File: config.mk
export PLATFORM = ihp-sg13g2
export DESIGN_NAME = pc_redirect_ctrl_flat
export DESIGN_NICKNAME = d
export VERILOG_FILES = /design/src/rtl/pc_redirect_ctrl_pkg.sv /design/src/rtl/pc_redirect_ctrl_if.sv /design/src/rtl/pc_redirect_ctrl_target.sv /design/src/rtl/pc_redirect_ctrl.sv /design/src/flat_wrapper.sv
export SDC_FILE = /design/constraint.sdc
export NUM_CORES = 1
export LEC_CHECK = 0
export BUFFER_PORTS_ARGS = -buffer_cell sg13g2_buf_2
export CAP_MARGIN = 20
export CORE_UTILIZATION = 50
export DETAILED_ROUTE_END_ITERATION = 7
export GPL_TIMING_DRIVEN = 1
export HOLD_SLACK_MARGIN = 0.06
export PLACE_DENSITY = 0.73
export RECOVER_POWER = 25
export SETUP_SLACK_MARGIN = 0.1
export SKIP_LAST_GASP = 1
export SYNTH_ARGS = -nofsm -noshare
export SYNTH_HDL_FRONTEND = slang
export SYNTH_SLANG_ARGS = --single-unit
File: constraint.sdc
create_clock -name Clk -period 3 [get_ports Clk]
set_input_delay 0.6 -clock Clk [delete_from_list [all_inputs] [get_ports Clk]]
set_output_delay 0.6 -clock Clk [all_outputs]
set_load 0.03 [all_outputs]
File: src/rtl/pc_redirect_ctrl_pkg.sv
// pc_ctrl_pkg: shared types and constants for the ID-stage redirect controller.
//   cf_op_t  : control-flow class of the instruction sitting in ID
//   state_t  : controller FSM states
//   RESET_PC : fetch address the PC unit starts from
//   ZERO_REG : hard-wired zero register, never a hazard source
package pc_ctrl_pkg;

  typedef enum logic [2:0] {
    CF_NONE = 3'd0,
    CF_BEQ  = 3'd1,
    CF_BNE  = 3'd2,
    CF_J    = 3'd3,
    CF_JAL  = 3'd4,
    CF_JR   = 3'd5
  } cf_op_t;

  typedef enum logic [1:0] {
    ST_RUN   = 2'd0,
    ST_STALL = 2'd1,
    ST_REDIR = 2'd2
  } state_t;

  localparam logic [31:0] RESET_PC = 32'h0000_3000;
  localparam logic [4:0]  ZERO_REG = 5'd0;

  // Stall counter width; stall parameters must fit below 2**CNT_W.
  localparam int CNT_W = 4;

  // Ops that consume their register operand in ID (compare / jump register).
  function automatic logic is_id_consumer(input logic [2:0] op);
    return (op == CF_BEQ) || (op == CF_BNE) || (op == CF_JR);
  endfunction

endpackage

File: src/rtl/pc_redirect_ctrl_if.sv
// pc_redirect_ctrl_if: ID/EX/MEM sideband in, PC-unit controls out.
//   slave  : the controller (consumes ID/EX/MEM info, drives PC controls)
//   master : the pipeline side (drives ID/EX/MEM info, observes PC controls)
interface pc_redirect_ctrl_if;
  // ID stage
  logic        id_valid;
  logic [2:0]  id_op;
  logic [31:0] id_pc;
  logic [15:0] id_imm16;
  logic [25:0] id_index26;
  logic [4:0]  id_rs;
  logic [4:0]  id_rt;
  logic        id_uses_rs;
  logic        id_uses_rt;
  logic [31:0] rs_val;
  logic [31:0] rt_val;
  // EX / MEM producers
  logic        ex_reg_write;
  logic        ex_mem_read;
  logic [4:0]  ex_rd;
  logic        mem_mem_read;
  logic [4:0]  mem_rd;
  // PC unit controls
  logic        PcSel;
  logic        dojump;
  logic [31:0] branchAddr;
  logic [31:0] jumpAddr;
  logic        do_stall;
  logic        id_hold;
  logic        if_flush;

  modport slave (
    input  id_valid, id_op, id_pc, id_imm16, id_index26, id_rs, id_rt,
           id_uses_rs, id_uses_rt, rs_val, rt_val,
           ex_reg_write, ex_mem_read, ex_rd, mem_mem_read, mem_rd,
    output PcSel, dojump, branchAddr, jumpAddr, do_stall, id_hold, if_flush
  );

  modport master (
    output id_valid, id_op, id_pc, id_imm16, id_index26, id_rs, id_rt,
           id_uses_rs, id_uses_rt, rs_val, rt_val,
           ex_reg_write, ex_mem_read, ex_rd, mem_mem_read, mem_rd,
    input  PcSel, dojump, branchAddr, jumpAddr, do_stall, id_hold, if_flush
  );
endinterface

File: src/rtl/pc_redirect_ctrl_target.sv
// pc_target_calc: combinational branch/jump target and branch condition.
//   i_op/i_pc/i_imm16/i_index26 : ID instruction fields
//   i_rs_val/i_rt_val           : forwarded operands
//   o_br_taken / o_jmp_taken    : redirect class (mutually exclusive by op)
//   o_br_target / o_jmp_target  : computed targets (32-bit wrap)
module pc_target_calc
  import pc_ctrl_pkg::*;
(
  input  logic [2:0]  i_op,
  input  logic [31:0] i_pc,
  input  logic [15:0] i_imm16,
  input  logic [25:0] i_index26,
  input  logic [31:0] i_rs_val,
  input  logic [31:0] i_rt_val,
  output logic        o_br_taken,
  output logic        o_jmp_taken,
  output logic [31:0] o_br_target,
  output logic [31:0] o_jmp_target
);
  logic [31:0] w_pc4;
  logic        w_eq;

  assign w_pc4 = i_pc + 32'd4;
  assign w_eq  = (i_rs_val == i_rt_val);

  // Word offset, sign-extended and scaled to bytes.
  assign o_br_target  = w_pc4 + {{14{i_imm16[15]}}, i_imm16, 2'b00};
  assign o_jmp_target = (i_op == CF_JR) ? i_rs_val
                                        : {w_pc4[31:28], i_index26, 2'b00};

  assign o_br_taken  = ((i_op == CF_BEQ) && w_eq) || ((i_op == CF_BNE) && !w_eq);
  assign o_jmp_taken = (i_op == CF_J) || (i_op == CF_JAL) || (i_op == CF_JR);
endmodule

File: src/rtl/pc_redirect_ctrl.sv
// pc_redirect_ctrl: ID-stage control-flow resolver and hazard stall generator.
//   Clk, ReSet : clock, synchronous active-high reset
//   bus        : pc_redirect_ctrl_if.slave (ID/EX/MEM info in, PC-unit controls out)
// All outputs are registered: a decision taken in cycle N is seen by the PC unit in N+1.
// Build option: DELAY_SLOT_EN -- the slot after a branch/jump executes, if_flush stays 0.
module pc_redirect_ctrl
  import pc_ctrl_pkg::*;
#(
  parameter int LOAD_USE_STALL    = 1,
  parameter int BRANCH_ALU_STALL  = 1,
  parameter int BRANCH_LOAD_STALL = 2
) (
  input  logic               Clk,
  input  logic               ReSet,
  pc_redirect_ctrl_if.slave  bus
);
  localparam logic [CNT_W-1:0] LD_USE = CNT_W'(LOAD_USE_STALL);
  localparam logic [CNT_W-1:0] BR_ALU = CNT_W'(BRANCH_ALU_STALL);
  localparam logic [CNT_W-1:0] BR_LD  = CNT_W'(BRANCH_LOAD_STALL);
  localparam logic [CNT_W-1:0] ONE    = CNT_W'(1);

  function automatic logic [CNT_W-1:0] max_n(input logic [CNT_W-1:0] a,
                                             input logic [CNT_W-1:0] b);
    return (a > b) ? a : b;
  endfunction

  // Stall cycles one source operand needs against the EX/MEM producers.
  function automatic logic [CNT_W-1:0] opnd_need(
    input logic       use_r,
    input logic [4:0] r,
    input logic       id_cons,
    input logic       ex_ld,
    input logic       ex_wr,
    input logic [4:0] ex_rd,
    input logic       mem_ld,
    input logic [4:0] mem_rd
  );
    logic [CNT_W-1:0] n;
    n = '0;
    if (use_r && (r != ZERO_REG)) begin
      if (id_cons) begin
        if (ex_ld && (r == ex_rd)) n = max_n(n, BR_LD);
        if (ex_wr && (r == ex_rd)) n = max_n(n, BR_ALU);
        if (mem_ld && (r == mem_rd)) n = max_n(n, ONE);
      end else if (ex_ld && (r == ex_rd)) begin
        n = LD_USE;
      end
    end
    return n;
  endfunction

  state_t           r_state;
  logic [CNT_W-1:0] r_cnt;
  logic             r_pcsel, r_dojump, r_stall, r_hold, r_flush;
  logic [31:0]      r_baddr, r_jaddr;

  logic             w_br_taken, w_jmp_taken;
  logic [31:0]      w_br_target, w_jmp_target;
  logic             w_id_cons;
  logic [CNT_W-1:0] w_need_rs, w_need_rt, w_need;
  logic             w_hazard, w_eval;

  pc_target_calc u_tgt (
    .i_op        (bus.id_op),
    .i_pc        (bus.id_pc),
    .i_imm16     (bus.id_imm16),
    .i_index26   (bus.id_index26),
    .i_rs_val    (bus.rs_val),
    .i_rt_val    (bus.rt_val),
    .o_br_taken  (w_br_taken),
    .o_jmp_taken (w_jmp_taken),
    .o_br_target (w_br_target),
    .o_jmp_target(w_jmp_target)
  );

  assign w_id_cons = is_id_consumer(bus.id_op);
  assign w_need_rs = opnd_need(bus.id_uses_rs, bus.id_rs, w_id_cons, bus.ex_mem_read,
                               bus.ex_reg_write, bus.ex_rd, bus.mem_mem_read, bus.mem_rd);
  assign w_need_rt = opnd_need(bus.id_uses_rt, bus.id_rt, w_id_cons, bus.ex_mem_read,
                               bus.ex_reg_write, bus.ex_rd, bus.mem_mem_read, bus.mem_rd);
  assign w_need    = bus.id_valid ? max_n(w_need_rs, w_need_rt) : '0;
  assign w_hazard  = (w_need != '0);

  // ID is (re)evaluated in RUN and in the last stall cycle, so a stalled
  // branch resolves straight out of the stall without an idle cycle.
  assign w_eval = (r_state == ST_RUN) || ((r_state == ST_STALL) && (r_cnt == '0));

  always_ff @(posedge Clk) begin
    if (ReSet) begin
      r_state  <= ST_RUN;
      r_cnt    <= '0;
      r_pcsel  <= 1'b0;
      r_dojump <= 1'b0;
      r_stall  <= 1'b0;
      r_hold   <= 1'b0;
      r_flush  <= 1'b0;
      r_baddr  <= '0;
      r_jaddr  <= '0;
    end else begin
      r_pcsel  <= 1'b0;
      r_dojump <= 1'b0;
      r_stall  <= 1'b0;
      r_hold   <= 1'b0;
      r_flush  <= 1'b0;
      if ((r_state == ST_STALL) && (r_cnt != '0)) begin
        r_cnt   <= r_cnt - ONE;
        r_stall <= 1'b1;
        r_hold  <= 1'b1;
      end else if (w_eval) begin
        if (w_hazard) begin
          // Stall wins over a redirect; the branch is resolved afterwards.
          r_state <= ST_STALL;
          r_cnt   <= w_need - ONE;
          r_stall <= 1'b1;
          r_hold  <= 1'b1;
        end else if (bus.id_valid && (w_br_taken || w_jmp_taken)) begin
          r_state <= ST_REDIR;
          if (w_br_taken) begin
            r_pcsel <= 1'b1;
            r_baddr <= w_br_target;
          end else begin
            r_dojump <= 1'b1;
            r_jaddr  <= w_jmp_target;
          end
`ifdef DELAY_SLOT_EN
          r_flush <= 1'b0;
`else
          r_flush <= 1'b1;
`endif
        end else begin
          r_state <= ST_RUN;
        end
      end else begin
        // REDIR lasts one cycle; ID content is ignored while it is shown.
        r_state <= ST_RUN;
      end
    end
  end

  assign bus.PcSel      = r_pcsel;
  assign bus.dojump     = r_dojump;
  assign bus.branchAddr = r_baddr;
  assign bus.jumpAddr   = r_jaddr;
  assign bus.do_stall   = r_stall;
  assign bus.id_hold    = r_hold;
  assign bus.if_flush   = r_flush;

  // Selector 2'b11 is illegal for the PC unit.
  a_sel_onehot: assert property (@(posedge Clk) disable iff (ReSet) !(r_pcsel && r_dojump));
endmodule
File: src/flat_wrapper.sv
// flat-port wrapper written by rule: the top's interface ports become plain ports
module pc_redirect_ctrl_flat import pc_ctrl_pkg::*;
#(
  parameter int LOAD_USE_STALL    = 1,
  parameter int BRANCH_ALU_STALL  = 1,
  parameter int BRANCH_LOAD_STALL = 2
)
  (Clk, ReSet, bus_id_valid, bus_id_op, bus_id_pc, bus_id_imm16, bus_id_index26, bus_id_rs, bus_id_rt, bus_id_uses_rs, bus_id_uses_rt, bus_rs_val, bus_rt_val, bus_ex_reg_write, bus_ex_mem_read, bus_ex_rd, bus_mem_mem_read, bus_mem_rd, bus_PcSel, bus_dojump, bus_branchAddr, bus_jumpAddr, bus_do_stall, bus_id_hold, bus_if_flush);
  pc_redirect_ctrl_if bus_i ();
  input  logic Clk;
  input  logic ReSet;
  input wire logic [$bits(bus_i.id_valid)-1:0] bus_id_valid;
  input wire logic [$bits(bus_i.id_op)-1:0] bus_id_op;
  input wire logic [$bits(bus_i.id_pc)-1:0] bus_id_pc;
  input wire logic [$bits(bus_i.id_imm16)-1:0] bus_id_imm16;
  input wire logic [$bits(bus_i.id_index26)-1:0] bus_id_index26;
  input wire logic [$bits(bus_i.id_rs)-1:0] bus_id_rs;
  input wire logic [$bits(bus_i.id_rt)-1:0] bus_id_rt;
  input wire logic [$bits(bus_i.id_uses_rs)-1:0] bus_id_uses_rs;
  input wire logic [$bits(bus_i.id_uses_rt)-1:0] bus_id_uses_rt;
  input wire logic [$bits(bus_i.rs_val)-1:0] bus_rs_val;
  input wire logic [$bits(bus_i.rt_val)-1:0] bus_rt_val;
  input wire logic [$bits(bus_i.ex_reg_write)-1:0] bus_ex_reg_write;
  input wire logic [$bits(bus_i.ex_mem_read)-1:0] bus_ex_mem_read;
  input wire logic [$bits(bus_i.ex_rd)-1:0] bus_ex_rd;
  input wire logic [$bits(bus_i.mem_mem_read)-1:0] bus_mem_mem_read;
  input wire logic [$bits(bus_i.mem_rd)-1:0] bus_mem_rd;
  output wire logic [$bits(bus_i.PcSel)-1:0] bus_PcSel;
  output wire logic [$bits(bus_i.dojump)-1:0] bus_dojump;
  output wire logic [$bits(bus_i.branchAddr)-1:0] bus_branchAddr;
  output wire logic [$bits(bus_i.jumpAddr)-1:0] bus_jumpAddr;
  output wire logic [$bits(bus_i.do_stall)-1:0] bus_do_stall;
  output wire logic [$bits(bus_i.id_hold)-1:0] bus_id_hold;
  output wire logic [$bits(bus_i.if_flush)-1:0] bus_if_flush;
  assign bus_i.id_valid = bus_id_valid;
  assign bus_i.id_op = bus_id_op;
  assign bus_i.id_pc = bus_id_pc;
  assign bus_i.id_imm16 = bus_id_imm16;
  assign bus_i.id_index26 = bus_id_index26;
  assign bus_i.id_rs = bus_id_rs;
  assign bus_i.id_rt = bus_id_rt;
  assign bus_i.id_uses_rs = bus_id_uses_rs;
  assign bus_i.id_uses_rt = bus_id_uses_rt;
  assign bus_i.rs_val = bus_rs_val;
  assign bus_i.rt_val = bus_rt_val;
  assign bus_i.ex_reg_write = bus_ex_reg_write;
  assign bus_i.ex_mem_read = bus_ex_mem_read;
  assign bus_i.ex_rd = bus_ex_rd;
  assign bus_i.mem_mem_read = bus_mem_mem_read;
  assign bus_i.mem_rd = bus_mem_rd;
  assign bus_PcSel = bus_i.PcSel;
  assign bus_dojump = bus_i.dojump;
  assign bus_branchAddr = bus_i.branchAddr;
  assign bus_jumpAddr = bus_i.jumpAddr;
  assign bus_do_stall = bus_i.do_stall;
  assign bus_id_hold = bus_i.id_hold;
  assign bus_if_flush = bus_i.if_flush;
  pc_redirect_ctrl #(.LOAD_USE_STALL(LOAD_USE_STALL), .BRANCH_ALU_STALL(BRANCH_ALU_STALL), .BRANCH_LOAD_STALL(BRANCH_LOAD_STALL)) u_core (.Clk(Clk), .ReSet(ReSet), .bus(bus_i));
endmodule
==> results.py, run 1 <==
metrics = {
    "status": {
        "status": "finished, violations left",
        "violations": "max-fanout violations",
    },
    "pwr": {
        "pwr-share-comb": 0.190,
        "power.density_cell_area_nw_per_um2": 189,
        "intPower_w": 0.00244,
        "switching_share": 0.225,
        "ir_worst_vdd_mv": 4.88,
        "p_sw_w": 0.000709,
        "p_seq_frac": 0.446,
        "cellLeakagePower_nw": 643,
        "clockPowerShare": 0.365,
    },
    "detailed_routing": {
        "routed_wl_um": 34900,
        "wl_metal4_um": 1180,
        "wl_metal2_um": 18200,
        "vias": 8391,
        "ant_nets": 0,
        "firstDrtPassIters": 5,
        "drc_errors": 0,
        "viasPerCell": 5.96,
        "wl_per_cell_um": 24.8,
        "drt_first_iter_violations": 552,
        "wl_metal3_um": 15500,
    },
    "clocking": {
        "cts_buffers": 17,
        "htreeDepth": 4,
        "cts.clk_slew.worst_paths_ns": 0.03,
        "cts_tree": "built",
        "cts_root_buf": "buf_8",
        "clk_latency_ns": 0.31,
        "hold_buffers": 0,
        "cts-resized-gates": 0,
        "clockBufferDepth": 2,
        "cts_setup_buffers": 0,
        "cts.sinks": 74,
    },
    "timing": {
        "fin_tns_setup_ns": 0,
        "maxSlewHeadroom": 0.865,
        "fanout_violations": 1,
        "tightest_slew_ns": 0.339,
        "max_freq_ghz": 0.383,
        "drv_slew": 0,
        "finClkSkew_ns": 0.0148,
        "rsz0062_at_grt": "false",
        "final.period_utilization": 0.870,
        "fin_ws_ns": 0.391,
        "hold_viol": 0,
        "setup_viol": 0,
        "period_needed_ns": 2.61,
    },
    "critical_path": {
        "crit_family": "simple AND/OR/NAND/NOR gates",
        "cp.arrival_ns": 2.79,
        "required_ns": 3.18,
        "crit_chain": "buf_2 -> nand4_1 -> buf_8 -> nor3_2 -> buf_2 -> nand3_1 -> and2_1 -> nor4_2 -> and3_1 -> o21ai_1 -> a221oi_1 -> or2_1 -> mux2_2 -> xnor2_1 -> a21oi_1",
        "start_kind": "primary input",
        "criticalPathCategory": "primary input to flop",
        "end_kind": "flop",
        "max_stage_delay_ns": 0.20,
        "cpMostUsedCell": "buf_2",
        "cp_num_buf_inv": 3,
        "slowest_stage": "nor3_2",
        "cp_max_fo": 8,
    },
    "final_layout": {
        "layout_commonest_cell": "buf_2",
        "fin_cells": 1408,
        "final_cell_mix": "buf_2, nand2_1, buf_1, o21ai_1, nor2_1",
        "finalNetCount": 1573,
        "drive_above_1_share": 0.175,
        "n_antenna_cell": 0,
        "fill_cells": 1520,
        "syn_to_final_growth_pct": 24.3,
    },
    "logic_synthesis": {
        "ys.flop_type": "dfrbpq_1",
        "synth_seq_cells": 74,
        "synth_cells": 1062,
        "yosysSeqAreaShare": 0.271,
        "netlist_area_sq_um": 13400,
        "synth.avg_cell_area_sq_um": 12.6,
        "synth_cell_types": 40,
        "yosys_warnings": 1,
    },
    "die": {
        "initial_utilization": 0.517,
        "core_area_sq_um": 25900,
        "die_width_um": 199,
        "row_count": 42,
        "taps": 0,
        "die_y_um": 199,
        "die_area_sq_um": 39500,
        "pin_count": 238,
    },
    "job": {
        "drv_cap": 0,
    },
    "placement": {
        "hpwl_um": 29800,
        "place_inst": 1385,
        "gp_congestion": 0.554,
        "io_buffers": 237,
        "post-place-ws_ns": 0.109,
    },
    "worst_hold_path": {
        "hold_class": "flop to flop",
    },
    "global_routing": {
        "grt_pass1_vias": 8170,
        "antenna_found_initial": 0,
        "grt_usage": 0.115,
        "grt_pass1_wl_um": 53300,
        "grt_overflow_total": 0,
        "grt_max_degree": 17,
    },
}
==> cells by family (layout without fill, tap and decap cells) <==
family | Yosys count | count (layout) | share of synthesized area
xor+xnor | 111 | 111 | 0.120
buf+inv | 127 | 400 | 0.0864
other cells | 1 | 74 | 0.000542
simple gates | 517 | 517 | 0.344
mux | 10 | 10 | 0.0137
compound gates | 222 | 222 | 0.165
flops | 74 | 74 | 0.271
==> through the flow <==
stage	instance area, sq um	util	total power (W)	hold WS [ns]
floorplan	13900	-	0.00181	0.258
global placement	15900	0.614	0.00200	0.276
detailed placement	15900	0.615	0.00201	0.282
CTS	16700	0.645	0.00317	0.291
global route	16600	0.643	0.00328	0.308
finish	16600	0.643	0.00315	0.290
==> cell type report <==
cell class | count | area, sq um | area share
Sequential cell | 74 | 3630 | 0.218
Clock inverter | 6 | 32.7 | 0.00196
Timing Repair Buffer | 340 | 2900 | 0.174
Inverter | 37 | 201 | 0.0121
Multi-Input combinational cell | 860 | 8600 | 0.517
Clock buffer | 17 | 749 | 0.0450
Tie cell | 74 | 537 | 0.0323
==> flip-flops by register name, indices dropped and copies added, names as in the netlist <==
signal and cells:
u_core.r_cnt 4, u_core.bus.do_stall 1, u_core.bus.jumpAddr 32, u_core.bus.dojump 1
u_core.r_state 2, u_core.bus.branchAddr 32, u_core.bus.if_flush 1, u_core.bus.PcSel 1
==> synth_stat cells, types with 6 or more instances <==
cell type | count | area (sq um)
inv_1 | 37 | 201
nor4_1 | 15 | 163
a22oi_1 | 15 | 163
o21ai_1 | 98 | 889
a221oi_1 | 22 | 319
and3_1 | 11 | 140
or2_1 | 11 | 99.8
nor2b_1 | 9 | 81.6
buf_4 | 6 | 87.1
buf_8 | 13 | 307
nor2_1 | 96 | 697
xor2_1 | 30 | 435
nand3_1 | 60 | 544
a21o_1 | 13 | 165
and2_1 | 36 | 327
and4_1 | 7 | 102
buf_1 | 65 | 472
nand4_1 | 28 | 305
a21oi_1 | 74 | 671
xnor2_1 | 81 | 1180
nand2_1 | 135 | 980
dfrbpq_1 | 74 | 3630
mux2_1 | 9 | 163
nor3_1 | 42 | 381
nand3b_1 | 11 | 140
nand2b_1 | 33 | 299
==> per-layer routing <==
| layer | part of all wire | track usage | vias to the layer above |
|---|---|---|---|
| Metal5 | 0.000086 | 0 | - |
| Metal4 | 0.034 | 0.00123 | 2 |
| Metal3 | 0.44 | 0.182 | 242 |
| Metal2 | 0.52 | 0.289 | 3848 |
| Metal1 | - | - | 4299 |
==> power groups by stage <==
| stage | combinational, W | clock [W] | sequential [W] |
|---|---|---|---|
| 2_1_floorplan | 0.000359 | 0 | 0.00145 |
| 3_3_place_gp | 0.000589 | 0 | 0.00141 |
| 3_5_place_dp | 0.000594 | 0 | 0.00142 |
| 4_1_cts | 0.000597 | 0.00117 | 0.00140 |
| 5_1_grt | 0.000656 | 0.00122 | 0.00141 |
| 6_report | 0.000598 | 0.00115 | 0.00140 |
==> tightest hold or removal path: stages (launching register included) <==
cell      delay (ns)
dfrbpq_1        0.18
nand2_1         0.04
o21ai_1         0.04
==> path summary, 6_finish.rpt <==
check,end,cells after the start,slack [ns],from
worst min-delay path,u_core.bus.branchAddr[17],2,0.29,u_core.bus.branchAddr[17]
worst max-delay path,u_core.bus.branchAddr[27],15,0.39,bus_id_pc[3]
worst min register to register,u_core.bus.branchAddr[17],2,0.29,u_core.bus.branchAddr[17]
worst max register to register,u_core.bus.jumpAddr[11],11,1.07,u_core.r_cnt[3]
Note: power is estimated with default switching activity, not from simulation.
==> run 2, diff against run 1 <==
--- a/config.mk
+++ b/config.mk
@@ -11,7 +11,7 @@
 export DETAILED_ROUTE_END_ITERATION = 7
 export GPL_TIMING_DRIVEN = 1
 export HOLD_SLACK_MARGIN = 0.06
-export PLACE_DENSITY = 0.73
+export PLACE_DENSITY = 0.76
 export RECOVER_POWER = 25
 export SETUP_SLACK_MARGIN = 0.1
 export SKIP_LAST_GASP = 1
==> results.py, run 2 (synthesis results as in run 1) <==
metrics = {
    "status": {
        "status": "finished, violations left",
        "violations": "max-fanout violations",
    },
    "final_layout": {
        "layout_commonest_cell": "buf_2",
        "final_cell_mix": "buf_2, nand2_1, buf_1, o21ai_1, nor2_1",
        "fin_cells": 1396,
        "finalNetCount": 1561,
        "drive_above_1_share": 0.178,
        "n_antenna_cell": 0,
        "syn_to_final_growth_pct": 23.5,
    },
    "detailed_routing": {
        "firstDrtPassIters": 5,
        "ant_nets": 0,
        "wl_per_cell_um": 25.0,
        "routed_wl_um": 34900,
        "wl_metal2_um": 18300,
        "drt_first_iter_violations": 618,
        "vias": 8292,
        "highest_layer": "Metal5",
        "drc_errors": 0,
        "wl_metal3_um": 15300,
        "viasPerCell": 5.94,
        "wl_metal4_um": 1170,
    },
    "critical_path": {
        "start_kind": "primary input",
        "required_ns": 3.16,
        "max_stage_delay_ns": 0.24,
        "cp_num_buf_inv": 3,
        "crit_family": "compound AO/OA/AOI/OAI gates",
        "cp.arrival_ns": 2.91,
        "cp_max_fo": 8,
        "crit_chain": "buf_2 -> nand4_1 -> buf_2 -> nor3_2 -> buf_1 -> a21o_1 -> o21ai_1 -> nor4_2 -> o21ai_1 -> a21o_1 -> a221oi_1 -> or2_1 -> mux2_2 -> xnor2_1 -> a21oi_1",
        "criticalPathCategory": "primary input to flop",
        "slowest_stage": "nor4_2",
        "end_kind": "flop",
    },
    "clocking": {
        "cts.sinks": 74,
        "cts_tree": "built",
        "cts_setup_buffers": 0,
        "hold_buffers": 0,
        "cts_root_buf": "buf_8",
        "clockBufferDepth": 2,
        "cts-resized-gates": 0,
        "cts.clk_slew.worst_paths_ns": 0.03,
        "cts_buffers": 17,
        "clk_latency_ns": 0.29,
        "htreeDepth": 4,
    },
    "global_routing": {
        "grt_overflow_total": 0,
        "grt_max_degree": 17,
        "grt_usage": 0.115,
        "grt_pass1_vias": 8311,
        "grt_pass1_wl_um": 53700,
        "antenna_found_initial": 0,
    },
    "pwr": {
        "intPower_w": 0.00244,
        "p_sw_w": 0.000706,
        "clockPowerShare": 0.364,
        "ir_worst_vdd_mv": 4.19,
        "pwr-share-comb": 0.189,
        "power.density_cell_area_nw_per_um2": 190,
        "p_seq_frac": 0.447,
        "switching_share": 0.225,
        "cellLeakagePower_nw": 665,
    },
    "timing": {
        "hold_viol": 0,
        "maxSlewHeadroom": 0.860,
        "tightest_slew_ns": 0.352,
        "finClkSkew_ns": 0.00501,
        "rsz0062_at_grt": "false",
        "final.period_utilization": 0.914,
        "fin_tns_setup_ns": 0,
        "fanout_violations": 1,
        "drv_slew": 0,
        "period_needed_ns": 2.74,
        "setup_viol": 0,
        "max_freq_ghz": 0.365,
    },
    "die": {
        "die_area_sq_um": 39500,
        "taps": 0,
        "initial_utilization": 0.517,
        "row_count": 42,
        "pin_count": 238,
        "core_area_sq_um": 25900,
        "die_width_um": 199,
        "die_y_um": 199,
    },
    "worst_hold_path": {
        "hold_class": "flop to flop",
    },
    "placement": {
        "hpwl_um": 29700,
        "gp_congestion": 0.580,
        "io_buffers": 237,
        "place_inst": 1373,
    },
    "job": {
        "drv_cap": 0,
    },
}
[run 2: metrics by stage]
step	power [W]	util	hold WS (ns)	cell area [sq um]	setup slack (ns)
2_1_floorplan	0.00181	-	0.258	13900	0.421
3_3_place_gp	0.00200	0.611	0.274	15800	0.0706
3_5_place_dp	0.00201	0.611	0.285	15800	0.0274
4_1_cts	0.00316	0.641	0.293	16600	0.325
5_1_grt	0.00326	0.639	0.313	16500	0.116
6_report	0.00314	0.639	0.288	16500	0.258
[run 2: worst reg2reg max path, stage delays in order, from the launching register on]
cell,delay [ns]
dfrbpq_1,0.20
nor4_1,0.15
nand2b_1,0.15
and3_1,0.16
nand3b_1,0.15
nor3_1,0.13
buf_2,0.16
buf_1,0.18
buf_1,0.18
nand2_1,0.09
o21ai_1,0.06
nor2_1,0.06
[run 2: final cells by class]
type | instances | area, sq um
fillers | 1442 | 9370
multi-input cells | 860 | 8600
flip-flops and latches | 74 | 3630
repair buffers | 328 | 2790
clock buffers | 17 | 749
tie cells | 74 | 537
inverters | 37 | 201
clock inverters | 6 | 32.7
[run 2: path summary, 6_finish.rpt]
check	startpoint	end	slack, ns	cells past startpoint
worst max-delay path	bus_id_pc[4]	u_core.bus.branchAddr[27]	0.26	15
worst min-delay path	u_core.bus.branchAddr[24]	u_core.bus.branchAddr[24]	0.29	2
worst max register to register	u_core.r_cnt[0]	u_core.bus.branchAddr[10]	1.22	11
worst min register to register	u_core.bus.branchAddr[24]	u_core.bus.branchAddr[24]	0.29	2
[run 2: power by group through the flow]
stage	logic, W	clock network (W)	registers [W]
6_report	0.000595	0.00114	0.00141
5_1_grt	0.000651	0.00120	0.00141
4_1_cts	0.000593	0.00116	0.00141
3_5_place_dp	0.000590	0	0.00142
3_3_place_gp	0.000582	0	0.00142
2_1_floorplan	0.000359	0	0.00145
[run 2: per-layer routing]
metal	up-vias	track usage
Metal1	4289	-
Metal2	3765	0.292
Metal3	234	0.177
Metal4	4	0.00303
Metal5	-	0
==> run 3, diff against run 2 <==
--- a/config.mk
+++ b/config.mk
@@ -8,6 +8,7 @@
 export BUFFER_PORTS_ARGS = -buffer_cell sg13g2_buf_2
 export CAP_MARGIN = 20
 export CORE_UTILIZATION = 50
+export CTS_BUF_LIST = sg13g2_buf_2 sg13g2_buf_4 sg13g2_buf_8
 export DETAILED_ROUTE_END_ITERATION = 7
 export GPL_TIMING_DRIVEN = 1
 export HOLD_SLACK_MARGIN = 0.06
@@ -17,4 +18,5 @@
 export SKIP_LAST_GASP = 1
 export SYNTH_ARGS = -nofsm -noshare
 export SYNTH_HDL_FRONTEND = slang
+export SYNTH_HIERARCHICAL = 1
 export SYNTH_SLANG_ARGS = --single-unit
==> results.py, run 3 <==
metrics = {
    "worst_hold_path": {
        "min_delay_path_depth": 2,
        "hold_class": "flop to flop",
    },
    "die": {
        "initial_utilization": 0.510,
        "taps": 0,
        "core_area_sq_um": 26800,
        "die_width_um": 200,
        "row_count": 43,
        "pin_count": 238,
        "die_y_um": 200,
        "die_area_sq_um": 40200,
    },
    "timing": {
        "fin_tns_setup_ns": 0,
        "finClkSkew_ns": 0.00378,
        "rsz0062_at_grt": "true",
        "setup_viol": 0,
        "fanout_violations": 1,
        "max_freq_ghz": 0.368,
        "final.period_utilization": 0.905,
        "period_needed_ns": 2.72,
        "drv_slew": 0,
        "maxSlewHeadroom": 0.826,
        "hold_viol": 0,
        "tightest_slew_ns": 0.436,
    },
    "logic_synthesis": {
        "netlist_area_sq_um": 13700,
        "synth_top_area_frac": 0.265,
        "synth_seq_cells": 74,
        "synth.avg_cell_area_sq_um": 13.9,
        "synth_cell_types": 35,
        "synth_cells": 983,
        "yosysTopAreaCell": "dfrbpq_1",
        "yosys_warnings": 5,
        "synth_commonest_cells": "nor2b_1, xnor2_1, mux2_1, dfrbpq_1, nor2_1",
        "synth_most_common_cell": "nor2b_1",
        "ys.flop_type": "dfrbpq_1",
        "synth_area_leaders": "dfrbpq_1, mux2_1, xnor2_1",
        "yosysSeqAreaShare": 0.265,
    },
    "placement": {
        "placed_cell_area_sq_um": 16100,
        "hpwl_um": 26300,
        "gp_congestion": 0.512,
        "io_buffers": 237,
    },
    "critical_path": {
        "cp_num_buf_inv": 3,
        "cp.arrival_ns": 2.83,
        "crit_family": "simple AND/OR/NAND/NOR gates",
        "end_kind": "flop",
        "worstRegToRegCells": 6,
        "crit_chain": "buf_2 -> and4_1 -> nand4_1 -> buf_2 -> nor3_2 -> xnor2_1 -> a221oi_1 -> or2_1 -> nor3_1 -> a221oi_1 -> buf_2 -> nand3_1 -> a221oi_1 -> xnor2_1 -> nor2b_1 -> mux2_1",
        "cp_num_cells": 16,
        "criticalPathCategory": "primary input to flop",
        "max_stage_delay_ns": 0.23,
        "required_ns": 3.11,
        "cp_max_fo": 8,
        "slowest_stage": "a221oi_1",
        "start_kind": "primary input",
    },
    "clocking": {
        "cts.sinks": 74,
        "cts.clk_slew.worst_paths_ns": 0.03,
        "cts_buffers": 17,
        "htreeDepth": 4,
        "clockBufferDepth": 2,
        "hold_buffers": 0,
        "clk_latency_ns": 0.23,
        "cts_root_buf": "buf_8",
        "cts_tree": "built",
    },
    "final_layout": {
        "syn_to_final_growth_pct": 20.9,
        "fin_area_sq_um": 16500,
        "layout_commonest_cell": "buf_2",
        "n_antenna_cell": 0,
        "finalNetCount": 1485,
        "drive_above_1_share": 0.178,
        "final_cell_mix": "buf_2, nor2b_1, buf_1, xnor2_1, mux2_1",
    },
    "detailed_routing": {
        "vias": 7506,
        "routed_wl_um": 31200,
        "firstDrtPassIters": 4,
        "wl_metal2_um": 16100,
        "drt_first_iter_violations": 442,
        "wl_metal3_um": 14200,
        "wl_per_cell_um": 23.6,
        "wl_metal4_um": 831,
        "viasPerCell": 5.69,
        "drc_errors": 0,
        "ant_nets": 0,
    },
    "global_routing": {
        "grt_pass1_wl_um": 47500,
        "grt_usage": 0.101,
        "grt_pass1_vias": 7480,
        "grt_max_degree": 17,
        "antenna_found_initial": 0,
        "grt_overflow_total": 0,
    },
    "pwr": {
        "power.density_cell_area_nw_per_um2": 162,
        "power.total_w": 0.00268,
        "cellLeakagePower_nw": 716,
        "ir_worst_vdd_mv": 6.57,
    },
    "status": {
        "status": "finished, violations left",
        "violations": "max-fanout violations",
    },
    "job": {
        "drv_cap": 0,
    },
}
[run 3: cells by family (layout without fill, tap and decap cells)]
logic type	after synthesis	in the layout	share of synthesized area
AOI/OAI and AO/OA	128	128	0.0950
xor gates and xnor gates	119	119	0.126
other	1	74	0.000531
muxes	96	96	0.127
buffers and inverters	116	380	0.0764
and+or+nand+nor	449	449	0.309
DFF	74	74	0.265
[run 3: through the flow]
stage          worst slack [ns]  hold WS (ns)  cells  utilization
3_3_place_gp            -0.0130         0.292   1289        0.599
6_report                  0.284         0.302   1320        0.616
3_5_place_dp            -0.0773         0.296   1289        0.599
4_1_cts                   0.162         0.305   1312        0.616
5_1_grt                  0.0719         0.327   1320        0.616
2_1_floorplan             0.218         0.264   1056            -
[run 3: worst paths after layout]
check	from	endpoint	slack [ns]
max	bus_id_pc[10]	u_core/bus.branchAddr[30]	0.28
min	u_core/r_cnt[3]	u_core/r_cnt[3]	0.30
max reg2reg	u_core/r_cnt[0]	u_core/bus.jumpAddr[12]	1.24
min reg2reg	u_core/r_cnt[3]	u_core/r_cnt[3]	0.30
[run 3: cell type report]
type / count / area [sq um]
fill: 1536 / 10300
multi-input combinational: 792 / 9000
sequential: 74 / 3630
timing repair buffer: 327 / 2770
tie: 74 / 537
clock buffer: 17 / 401
inverter: 30 / 163
clock inverter: 6 / 32.7
[run 3: power by group]
| group | internal (W) | switching (W) |
|---|---|---|
| logic | 0.000294 | 0.000308 |
| registers | 0.00138 | 0.0000101 |
| clock network | 0.000418 | 0.000270 |
[run 3: worst reg2reg max path, stage by stage, from the launching register on]
cell	delay, ns
dfrbpq_1	0.22
nor4_1	0.26
o21ai_1	0.12
nand2b_1	0.25
nor4_2	0.28
buf_1	0.28
mux2_1	0.22
[run 3: timing repair]
item	in CTS	in global routing
setup buffers	0	8
gates resized for setup	0	5
endpoints found under the setup margin	0	9
[run 3: routing by layer]
layer | up-vias | part of all wire | GRT usage
Metal1 | 4024 | - | -
Metal2 | 3336 | 0.52 | 0.247
Metal5 | - | 0.00093 | 0
Metal3 | 142 | 0.46 | 0.162
Metal4 | 4 | 0.027 | 0.00211
